**src/rtl/multicycle_ctrl.sv**
```systemverilog
// multicycle_ctrl: control FSM for the multi-cycle RV32I-subset core (fetch/decode/execute/mem/writeback).
// Define CTRL_PERF_CNT_EN to add the 32-bit InstRet retired-instruction counter output.
module multicycle_ctrl (
    input  logic        clk,
    input  logic        reset_n,
    input  logic [6:0]  Opcode,
    input  logic [2:0]  Funct3,
    input  logic        Funct7b5,
    input  logic        Zero,
    input  logic        MemReady,
    output logic        MemRead,
    output logic        MemWrite,
    output logic        AdrSrc,
    output logic        IRWrite,
    output logic        PCWrite,
    output logic        RegWrite,
    output logic [1:0]  ALUSrcA,
    output logic [1:0]  ALUSrcB,
    output logic [2:0]  ALUControl,
    output logic [1:0]  ResultSrc,
    output logic        Illegal,
`ifdef CTRL_PERF_CNT_EN
    output logic [31:0] InstRet,
`endif
    output logic [3:0]  State
);

    typedef enum logic [3:0] {
        S_FETCH    = 4'd0,
        S_DECODE   = 4'd1,
        S_MEMADR   = 4'd2,
        S_MEMREAD  = 4'd3,
        S_MEMWB    = 4'd4,
        S_MEMWRITE = 4'd5,
        S_EXECR    = 4'd6,
        S_EXECI    = 4'd7,
        S_ALUWB    = 4'd8,
        S_BRANCH   = 4'd9,
        S_JAL      = 4'd10,
        S_TRAP     = 4'd15
    } state_t;

    state_t     r_state;
    state_t     w_next;
    logic       r_started;
    logic       w_memRead;
    logic       w_memWrite;
    logic       w_adrSrc;
    logic       w_irWrite;
    logic       w_pcWrite;
    logic       w_regWrite;
    logic [1:0] w_aluSrcA;
    logic [1:0] w_aluSrcB;
    logic [2:0] w_aluControl;
    logic [1:0] w_resultSrc;
    logic [2:0] w_aluDecoded;
    logic       w_aluOk;

    // r_started holds the FSM idle for one edge after reset so the fetch request starts on a clean edge.
    always_ff @(posedge clk or negedge reset_n) begin
        if (!reset_n) begin
            r_state   <= S_FETCH;
            r_started <= 1'b0;
        end else begin
            r_started <= 1'b1;
            if (r_started) begin
                r_state <= w_next;
            end
        end
    end

    always_comb begin
        w_aluDecoded = 3'b000;
        w_aluOk      = 1'b1;
        case (Funct3)
            3'b000:  w_aluDecoded = (r_state == S_EXECR && Funct7b5) ? 3'b001 : 3'b000;
            3'b010:  w_aluDecoded = 3'b101;
            3'b110:  w_aluDecoded = 3'b011;
            3'b111:  w_aluDecoded = 3'b010;
            default: w_aluOk      = 1'b0;
        endcase
    end

    always_comb begin
        w_next       = r_state;
        w_memRead    = 1'b0;
        w_memWrite   = 1'b0;
        w_adrSrc     = 1'b0;
        w_irWrite    = 1'b0;
        w_pcWrite    = 1'b0;
        w_regWrite   = 1'b0;
        w_aluSrcA    = 2'b00;
        w_aluSrcB    = 2'b00;
        w_aluControl = 3'b000;
        w_resultSrc  = 2'b00;
        case (r_state)
            S_FETCH: begin
                w_memRead   = 1'b1;
                w_aluSrcB   = 2'b10;
                w_resultSrc = 2'b10;
                w_irWrite   = MemReady;
                w_pcWrite   = MemReady;
                if (MemReady) begin
                    w_next = S_DECODE;
                end
            end
            S_DECODE: begin
                w_aluSrcA = 2'b01;
                w_aluSrcB = 2'b01;
                case (Opcode)
                    7'b0000011, 7'b0100011: w_next = S_MEMADR;
                    7'b0110011:             w_next = S_EXECR;
                    7'b0010011:             w_next = S_EXECI;
                    7'b1100011:             w_next = S_BRANCH;
                    7'b1101111:             w_next = S_JAL;
                    default:                w_next = S_TRAP;
                endcase
            end
            S_MEMADR: begin
                w_aluSrcA = 2'b10;
                w_aluSrcB = 2'b01;
                w_next    = Opcode[5] ? S_MEMWRITE : S_MEMREAD;
            end
            S_MEMREAD: begin
                w_memRead = 1'b1;
                w_adrSrc  = 1'b1;
                if (MemReady) begin
                    w_next = S_MEMWB;
                end
            end
            S_MEMWB: begin
                w_resultSrc = 2'b01;
                w_regWrite  = 1'b1;
                w_next      = S_FETCH;
            end
            S_MEMWRITE: begin
                w_memWrite = 1'b1;
                w_adrSrc   = 1'b1;
                if (MemReady) begin
                    w_next = S_FETCH;
                end
            end
            S_EXECR: begin
                w_aluSrcA    = 2'b10;
                w_aluSrcB    = 2'b00;
                w_aluControl = w_aluDecoded;
                w_next       = w_aluOk ? S_ALUWB : S_TRAP;
            end
            S_EXECI: begin
                w_aluSrcA    = 2'b10;
                w_aluSrcB    = 2'b01;
                w_aluControl = w_aluDecoded;
                w_next       = w_aluOk ? S_ALUWB : S_TRAP;
            end
            S_ALUWB: begin
                w_regWrite = 1'b1;
                w_next     = S_FETCH;
            end
            S_BRANCH: begin
                w_aluSrcA    = 2'b10;
                w_aluControl = 3'b001;
                case (Funct3)
                    3'b000: begin
                        w_pcWrite = Zero;
                        w_next    = S_FETCH;
                    end
                    3'b001: begin
                        w_pcWrite = !Zero;
                        w_next    = S_FETCH;
                    end
                    default: w_next = S_TRAP;
                endcase
            end
            S_JAL: begin
                w_aluSrcA = 2'b01;
                w_aluSrcB = 2'b10;
                w_pcWrite = 1'b1;
                w_next    = S_ALUWB;
            end
            S_TRAP:  w_next = S_TRAP;
            default: w_next = S_TRAP;
        endcase
    end

    // Strobes stay low through reset and the first edge after it, so no stray request escapes.
    assign MemRead    = w_memRead  & r_started;
    assign MemWrite   = w_memWrite & r_started;
    assign AdrSrc     = w_adrSrc;
    assign IRWrite    = w_irWrite  & r_started;
    assign PCWrite    = w_pcWrite  & r_started;
    assign RegWrite   = w_regWrite & r_started;
    assign ALUSrcA    = w_aluSrcA;
    assign ALUSrcB    = w_aluSrcB;
    assign ALUControl = w_aluControl;
    assign ResultSrc  = w_resultSrc;
    assign Illegal    = (r_state == S_TRAP);
    assign State      = r_state;

`ifdef CTRL_PERF_CNT_EN
    logic [31:0] r_instRet;

    always_ff @(posedge clk or negedge reset_n) begin
        if (!reset_n) begin
            r_instRet <= 32'd0;
        end else if (r_started && w_next == S_FETCH &&
                     (r_state == S_MEMWB || r_state == S_MEMWRITE ||
                      r_state == S_ALUWB || r_state == S_BRANCH)) begin
            r_instRet <= r_instRet + 32'd1;
        end
    end

    assign InstRet = r_instRet;
`endif

endmodule

```
**config.mk**
```make
export PLATFORM = asap7
export DESIGN_NAME = multicycle_ctrl
export DESIGN_NICKNAME = d
export VERILOG_FILES = /design/src/rtl/multicycle_ctrl.sv
export SDC_FILE = /design/constraint.sdc
export NUM_CORES = 1
export LEC_CHECK = 0
export BUFFER_PORTS_ARGS = -buffer_cell BUFx2_ASAP7_75t_R
export CAP_MARGIN = 25
export CORE_UTILIZATION = 25
export CORNER = BC
export CTS_CLUSTER_DIAMETER = 20
export DETAILED_ROUTE_END_ITERATION = 6
export HOLD_SLACK_MARGIN = 5.0
export PLACE_DENSITY_LB_ADDON = 0.08
export SLEW_MARGIN = 20
export SYNTH_ARGS = -nofsm -noshare
export SYNTH_HDL_FRONTEND = slang
export SYNTH_SLANG_ARGS = --single-unit
export TNS_END_PERCENT = 10
```
**constraint.sdc**
```tcl
# times in ps, capacitances in fF
create_clock -name clk -period 240 [get_ports clk]
set_input_delay 60 -clock clk [delete_from_list [all_inputs] [get_ports clk]]
set_output_delay 60 -clock clk [all_outputs]
set_load 2 [all_outputs]
```
==> results.env, run 1 <==
OUTCOME='finished clean'
STD_CELL_ROWS=23
SYNTHESIS.INSTANCES=96
TRITONCTS_NUM_SINKS=5
PLACE.PORT_BUFFERS=34
CORE_BOX_AREA_UM2=39.91
DIEWIDTH_UM=8.502
INITIAL_CORE_UTILIZATION=0.2649
ANTENNADIODECOUNT=0
CP_DATA_ARRIVAL_TIME_PS=177
CLOCK.FMAX_MHz=4216
ANTENNA_VIOL_NETS_FINAL=0
DIE_Y_EXTENT_UM=8.502
DPL-INSTANCE-AREA_UM2=14.81
AREA_GROWTH_FROM_SYNTHESIS_TO_LAYOUT_PCT=47.73
WORST_SKEW_PAIR.LATE_LATENCY_PS=26
NETLIST_TOP_CELLS_COUNT='INVx1_ASAP7_75t_R (10), NAND2x1_ASAP7_75t_R (9), AND3x1_ASAP7_75t_R (8), AO21x1_ASAP7_75t_R (6), OR3x1_ASAP7_75t_R (6)'
TIGHTEST_SLEW_PS=38.34
CTS_MADE_BUFFERS=3
SYNTH_AREA_LEADER_CELL='DFFASRHQNx1_ASAP7_75t_R'
HOLD_PATH.CLASS='input pin to async pin'
POST-SYNTH-TOP-COUNT-CELL='INVx1_ASAP7_75t_R'
FINCLKSKEW_PS=1.028
POWER_DENSITY_OF_THE_PLACED_CELLS_mW_PER_MM2=5000
TRITONCTS='done'
SYNTH_WARNINGS=1
NETS=162
POST_CTS_HOLD_BUFFER_COUNT=0
PLACE_WORST_SETUP_SLACK_PS=21.08
DR.PASS1.ITERS=2
DRTITER0DRC=34
NUMBER_OF_GLOBAL_ROUTE_VIAS_BEFORE_REPAIR=1067
IRDROPWORSTVDD_mV=1.161
POST_LAYOUT_NONFILLER_INSTANCES=192
POST-ROUTE-DRC-COUNT=0
SYNTH_TOP_AREA_FRAC=0.1793
PATH_CELLS='BUFx3 -> OR4x1 -> OAI21x1 -> OA21x2 -> BUFx3'
PLACED_CELLS_INCL_TAPS=183
HTREE_NUM_LEVELS=1
CRITICAL-PATH-TOP-DELAY-FAMILY='flip-flops'
GR-USAGE-ALL-LAYERS=0.05236
SYNTH_AREA_UM2=10.57
REQUIRED_PS=180
SYNTHDISTINCTLIBCELLS=31
CTS-ROOT-TO-SINK-BUFFERS=2
LAYOUT_MIN_CYCLE_TIME_PS=237.2
DETAIL_ROUTE.WL_PER_CELL_UM=1.526
HOLD_VIOLATIONS=0
STATIC-LEAKAGE-POWER_nW=10.99
WORST_PATH_LARGEST_CELL_DELAY_PS=53
CRIT_PATH_TOP_DELAY_CELL='DFFASRHQNx1_ASAP7_75t_R'
DESIGN_POWER_TOTAL_mW=0.07808
ROOT_BUFFER='BUFx2_ASAP7_75t_R'
GRT_START_MAX_NET_PINS=12
POSTSYNTH.TOPFLOPCELL='DFFASRHQNx1_ASAP7_75t_R'
CRITICAL_PATH_CLASS='flop to output port'
WORST_SETUP_HOLD_PATH_CLK_SLEW_PS=9
PLACE.GP.CONGESTION=0.4861
AVERAGE_INSTANCE_AREA_AFTER_SYNTHESIS_UM2=0.1101
MAX_SLEW_HEADROOM_AT_THE_WORST_PIN=0.8802
MAXCAPVIOLATIONS=0
CRITICAL_PATH_PEAK_FANOUT=4
SYNTH-SEQ-CELLS=5
SEQUENTIAL_CELL_AREA_FRACTION_IN_THE_YOSYS_REPORT=0.1793
DRT_WL_TOTAL_UM=293
SETUP_VIOL=0
GR-TOTAL-OVERFLOW=0
FINAL.SETUP.WORST_SLACK_PS=2.835
STDCELL_AREA_UM2=15.62
ROUTE.DETAILED.VIAS_PER_INST=5.635
VIAS=1082
SYNTH_ASYNC_SR_FLOP_SHARE=1.000
CRITICAL_PATH.MOST_COMMON_CELL='BUFx3_ASAP7_75t_R'
POST-DP-HPWL_UM=248.2
TIMING.CRITICAL_PATH.BUF_INV=2
FINAL.PERIOD_UTILIZATION=0.9882
IO-PIN-COUNT=35
GRT_SETUP_UNREPAIRED='true'
DIE_AREA_UM2=72.28
CP-END-KIND='output port'
POST_SYNTH_MAIN_AREA_CONTRIBUTORS='DFFASRHQNx1_ASAP7_75t_R (18%), NAND2x1_ASAP7_75t_R (7.4%), AND3x1_ASAP7_75t_R (6.6%)'
GRT_PASS1_WL_UM=470
FINALMAXSLEWVIOLATIONS=0
DRIVE_ABOVE_1_SHARE=0.4726
CRITICAL_PATH.STARTPOINT_TYPE='flop'
[worst register-to-register path, stage delays in order, from the launching register on]
cell                     delay (ps)
DFFASRHQNx1_ASAP7_75t_R          47
BUFx3_ASAP7_75t_R                27
XNOR2x1_ASAP7_75t_R              22
AND4x2_ASAP7_75t_R               19
OR3x1_ASAP7_75t_R                27
OR4x1_ASAP7_75t_R                26
OA22x2_ASAP7_75t_R               19
[cell usage in the layout (no fill, tap or decap), types with 2 or more instances in the layout]
cell / synthesis / final
AO21x1_ASAP7_75t_R: 6 / 6
OAI22x1_ASAP7_75t_R: 2 / 2
OR3x1_ASAP7_75t_R: 6 / 6
NOR3x1_ASAP7_75t_R: 2 / 2
OA22x2_ASAP7_75t_R: 3 / 3
INVx1_ASAP7_75t_R: 10 / 10
BUFx3_ASAP7_75t_R: 3 / 12
NOR2x1_ASAP7_75t_R: 4 / 4
AND5x1_ASAP7_75t_R: 3 / 3
AND2x2_ASAP7_75t_R: 2 / 2
TIEHIx1_ASAP7_75t_R: 1 / 6
AND4x1_ASAP7_75t_R: 4 / 4
XOR2x2_ASAP7_75t_R: 3 / 3
OA21x2_ASAP7_75t_R: 4 / 4
OR4x1_ASAP7_75t_R: 4 / 4
INVx2_ASAP7_75t_R: 2 / 2
NAND2x1_ASAP7_75t_R: 9 / 9
AND3x1_ASAP7_75t_R: 8 / 8
DFFASRHQNx1_ASAP7_75t_R: 5 / 5
AOI21x1_ASAP7_75t_R: 3 / 3
BUFx2_ASAP7_75t_R: 2 / 37
[metrics by stage]
stage	setup TNS (ps)	util	hold slack, ps
floorplan	0	-	43.10
global placement	0	0.3712	60.60
detailed placement	0	0.3712	60.62
CTS	0	0.3931	28.19
global route	-0.7241	0.3913	27.09
finish	0	0.3913	28.49
[per-layer routing]
layer	vias up	track usage	wire length, um
M6	0	0	0
M3	69	0.1151	143
M7	-	0	0
M5	0	0.01750	14
M1	438	-	-
M4	16	0.01489	25
M2	559	0.1050	109
[registers in the layout, summed over array words and instances (netlist names)]
register,count
r_started,1
State,4
[timing repair]
item                                    in CTS  in global routing
endpoints found under the setup margin       1                  2
setup buffers                                6                  0
resized for setup                            0                  1
pin swaps                                    0                  2
[path summary, 6_finish.rpt]
kind                                 startpoint  depth (start not counted)  slack, ps              endpoint
min in group clk           State[3]$_DFFE_PN0P_                          2         61  State[3]$_DFFE_PN0P_
min reg2reg                State[3]$_DFFE_PN0P_                          2         61  State[3]$_DFFE_PN0P_
max reg2reg                State[2]$_DFFE_PN0P_                          6         49  State[0]$_DFFE_PN0P_
max in group asynchronous               reset_n                          1        201  State[3]$_DFFE_PN0P_
max                        State[1]$_DFFE_PN0P_                          5          3               PCWrite
min                                     reset_n                          1         28  State[2]$_DFFE_PN0P_
[area by class of cell]
cell class / instances / area (um^2)
Clock buffer: 4 / 0.2916
Fill cell: 244 / 24.29
Inverter: 14 / 0.7144
Multi-Input combinational cell: 71 / 7.509
Sequential cell: 5 / 1.895
Tap cell: 46 / 1.341
Tie cell: 6 / 0.2624
Timing Repair Buffer: 46 / 3.601
[power breakdown]
| group | switching [mW] | internal [mW] |
|---|---|---|
| sequential | 0.000529 | 0.0269 |
| combinational | 0.00900 | 0.00703 |
| clock | 0.0128 | 0.0218 |
[kinds of logic after synthesis]
group | count (synthesis) | synth area share
flip-flops | 5 | 0.1793
AND/OR/NAND/NOR | 45 | 0.4124
AO/OA/AOI/OAI | 22 | 0.2359
buffers and inverters | 19 | 0.1062
other | 1 | 0.004138
XOR/XNOR | 4 | 0.06207
(Power assumes the default switching activity.)
==> run 2: changes to the inputs <==
--- a/config.mk
+++ b/config.mk
@@ -5,6 +5,7 @@
 export SDC_FILE = /design/constraint.sdc
 export NUM_CORES = 1
 export LEC_CHECK = 0
+export ABC_AREA = 1
 export BUFFER_PORTS_ARGS = -buffer_cell BUFx2_ASAP7_75t_R
 export CAP_MARGIN = 25
 export CORE_UTILIZATION = 25
==> results.env, run 2 <==
SYNTH_WARNINGS=1  # unchanged
RR_STARTPOINT='State[2]$_DFFE_PN0P_'
POWER.SHARE.SWITCHING=0.5212  # +0.2356
HOLD-WORST-SLACK_PS=28.46  # -0.03530 ps
ANTENNADIODECOUNT=0  # unchanged
P_INT_mW=0.2019  # +260%
INITIAL_CORE_UTILIZATION=0.2603  # -0.004615
REQUIRED_PS=180  # about the same
HTREE_NUM_LEVELS=1  # unchanged
POST-ROUTE-DRC-COUNT=0  # unchanged
POST-SYNTH-TOP-COUNT-CELL='NOR2x1_ASAP7_75t_R'
CP_DATA_ARRIVAL_TIME_PS=176  # -2 ps
HOLD_PATH.CLASS='input pin to async pin'
DRTITER0DRC=8  # -76%
FINAL.SETUP.WORST_SLACK_PS=4.466  # +1.631 ps
POST_CTS_HOLD_BUFFER_COUNT=0  # unchanged
SHARE_SEQ_OF_TOTAL_POWER=0.132  # -0.220
CRITICAL_PATH.STARTPOINT_TYPE='flop'
DRIVE_ABOVE_1_SHARE=0.4360  # -0.03656
STD_CELL_ROWS=26  # +13%
DIE_AREA_UM2=85.45  # +18%
CP-END-KIND='output port'
LARGEST_REG_FLOPS=4  # unchanged
POSTSYNTH.TOPFLOPCELL='DFFASRHQNx1_ASAP7_75t_R'
TIGHTEST_SLEW_PS=42.80  # +4.457 ps
CTS-ROOT-TO-SINK-BUFFERS=2  # unchanged
CRITICAL_PATH_CLASS='flop to output port'
PLACE.PORT_BUFFERS=34  # unchanged
ROUTE.DETAILED.VIAS_PER_INST=4.808  # -15%
FINCLKSKEW_PS=0.9078  # -0.1198 ps
ANTENNA_VIOL_NETS_FINAL=0  # unchanged
NUMBER_OF_GLOBAL_ROUTE_VIAS_BEFORE_REPAIR=1063  # -0.37%
WORST_PATH_LARGEST_CELL_DELAY_PS=52  # -2 ps
SYNTH_ASYNC_SR_FLOP_SHARE=1.000  # unchanged
NETLIST_TOP_CELLS_COUNT='NOR2x1_ASAP7_75t_R (23), NAND2x1_ASAP7_75t_R (18), INVx1_ASAP7_75t_R (15), AOI21x1_ASAP7_75t_R (8), OAI21x1_ASAP7_75t_R (8)'
MAX_SLEW_HEADROOM_AT_THE_WORST_PIN=0.8663  # -0.01393
SETUP_VIOL=0  # unchanged
POST_SYNTH_MAIN_AREA_CONTRIBUTORS='NOR2x1_ASAP7_75t_R (15%), DFFASRHQNx1_ASAP7_75t_R (14%), NAND2x1_ASAP7_75t_R (12%)'
SYNTH_TOP_AREA_FRAC=0.1533  # -0.02598
SEQUENTIAL_CELL_AREA_FRACTION_IN_THE_YOSYS_REPORT=0.1444  # -0.03487
IO-PIN-COUNT=35  # unchanged
FINALMAXSLEWVIOLATIONS=0  # unchanged
DR.PASS1.ITERS=2  # unchanged
DIE_Y_EXTENT_UM=9.244  # +8.7%
MOST_USED_CELLS_IN_THE_LAYOUT_EXCLUDING_FILL_AND_TAP_CELLS='BUFx2_ASAP7_75t_R (38), NOR2x1_ASAP7_75t_R (22), NAND2x1_ASAP7_75t_R (17)'
RRSETUPSLACK_PS=50  # about the same
WORST_SETUP_HOLD_PATH_CLK_SLEW_PS=9  # about the same
GR-TOTAL-OVERFLOW=0  # unchanged
LAYOUT_MIN_CYCLE_TIME_PS=235.5  # -1.631 ps
PLACE_WORST_SETUP_SLACK_PS=13.31  # -7.769 ps
GR-USAGE-ALL-LAYERS=0.04391  # -0.008456
SYNTH_AREA_UM2=13.12  # +24%
SYNTHDISTINCTLIBCELLS=26  # -16%
AVERAGE_INSTANCE_AREA_AFTER_SYNTHESIS_UM2=0.1103  # +0.15%
GRT_PASS1_WL_UM=485  # +3.2%
POWER.COMBINATIONAL.FRACTION=0.787  # +0.582
WORST_SKEW_PAIR.LATE_LATENCY_PS=26  # about the same
DRT_WL_TOTAL_UM=292  # -0.34%
STATIC-LEAKAGE-POWER_nW=11.38  # +3.5%
LAYOUT_COMMONEST_CELL='BUFx2_ASAP7_75t_R'
POST-DP-HPWL_UM=259.1  # +4.4%
CTS_MADE_BUFFERS=3  # unchanged
NETS=188  # +16%
PLACE.GP.CONGESTION=0.4918  # +1.2%
MAXCAPVIOLATIONS=0  # unchanged
AREA_GROWTH_FROM_SYNTHESIS_TO_LAYOUT_PCT=41.00
SYNTH_AREA_LEADER_CELL='NOR2x1_ASAP7_75t_R'
CRITICAL_PATH_PEAK_FANOUT=4  # unchanged
CORE_BOX_AREA_UM2=50.42  # +26%
TRITONCTS_NUM_SINKS=5  # unchanged
ROOT_BUFFER='BUFx2_ASAP7_75t_R'
REG2REG_DEPTH=8  # +2
OUTCOME='finished clean'
DETAIL_ROUTE.WL_PER_CELL_UM=1.304  # -15%
PATH_CELLS='BUFx3 -> NAND2x2 -> NOR2x2 -> NAND2x1 -> NOR2x1 -> AO21x1 -> BUFx2'
GRT_START_MAX_NET_PINS=9  # -3
REG2REG_TO='State[1]$_DFFE_PN0P_'
POWER.NET_SWITCHING_mW=0.2198  # +890%
CRIT_PATH_TOP_DELAY_CELL='DFFASRHQNx1_ASAP7_75t_R'
DESIGN_POWER_TOTAL_mW=0.4218  # +440%
VIAS=1077  # -0.46%
CLOCK.FMAX_MHz=4246  # +0.69%
IRDROPWORSTVDD_mV=2.984  # +160%
SYNTHESIS.INSTANCES=119  # +24%
GRT_SETUP_UNREPAIRED='true'
TRITONCTS='done'
SYNTH-SEQ-CELLS=5  # unchanged
DIEWIDTH_UM=9.244  # +8.7%
HOLD_VIOLATIONS=0  # unchanged
CLOCK_POWER_SHARE=0.082  # -0.361
POWER_DENSITY_OF_THE_PLACED_CELLS_mW_PER_MM2=22800  # +360%
FINAL.PERIOD_UTILIZATION=0.9814  # -0.006796
-- run 2: timing repair --
| item | 4_1_cts | 5_1_grt |
|---|---|---|
| gates cloned | 0 | 0 |
| pin swaps | 2 | 5 |
| resized for setup | 4 | 3 |
| setup buffers | 5 | 4 |
| endpoints found under the setup margin | 6 | 4 |
-- run 2: cells by family (layout without fill, tap and decap cells) --
family | count (synthesis) | in the layout | synth area share
compound gates | 26 | 26 | 0.2300
simple gates | 61 | 61 | 0.4778
flops | 5 | 5 | 0.1444
buf+inv | 26 | 74 | 0.1444
other cells | 1 | 6 | 0.003333
-- run 2: power groups by stage --
stage               Combinational, mW  Sequential, mW  Clock, mW
CTS                             0.322          0.0549     0.0350
detailed placement              0.290          0.0604          0
floorplan                       0.241          0.0626          0
global route                    0.350          0.0561     0.0366
global placement                0.291          0.0605          0
finish                          0.332          0.0555     0.0345
-- run 2: stage by stage --
step / TNS [ps] / instance area (um^2) / util / std cells
floorplan: 0 / 13.34 / - / 124
global placement: 0 / 17.16 / 0.3404 / 211
detailed placement: 0 / 17.16 / 0.3404 / 211
CTS: 0 / 18.09 / 0.3589 / 220
global route: -1.339 / 18.50 / 0.3670 / 224
finish: 0 / 18.50 / 0.3670 / 224
-- run 2: per-layer routing --
metal	up-vias	global-route usage	part of all wire	wire length [um]
M1	473	-	-	-
M2	542	0.1057	0.43	125
M3	49	0.07824	0.45	131
M4	13	0.01936	0.082	24
M5	0	0.01085	0.034	10
M6	0	0	0	0
M7	-	0	0	0
-- run 2: cell type report --
class	count	area, um^2
tie cells	6	0.2624
fillers	272	31.92
well taps	52	1.516
clock buffers	4	0.2916
repair buffers	48	3.878
multi-input cells	87	9.404
inverters	22	1.254
flip-flops and latches	5	1.895
-- run 2: worst max-delay path by stage --
| stage | end | from |
|---|---|---|
| floorplan | PCWrite | State[3]$_DFFE_PN0P_ |
| global placement | PCWrite | State[3]$_DFFE_PN0P_ |
| detailed placement | PCWrite | State[3]$_DFFE_PN0P_ |
| CTS | PCWrite | State[0]$_DFFE_PN0P_ |
| global route | PCWrite | State[2]$_DFFE_PN0P_ |
| finish | PCWrite | State[2]$_DFFE_PN0P_ |
-- run 2: worst max-delay path, delay by kind of cell, from the launching register on --
kind                   cells  cell delay (ps)
DFF                        1               52
and+or+nand+nor            4               43
AOI/OAI and AO/OA          1               17
buffers and inverters      2               36
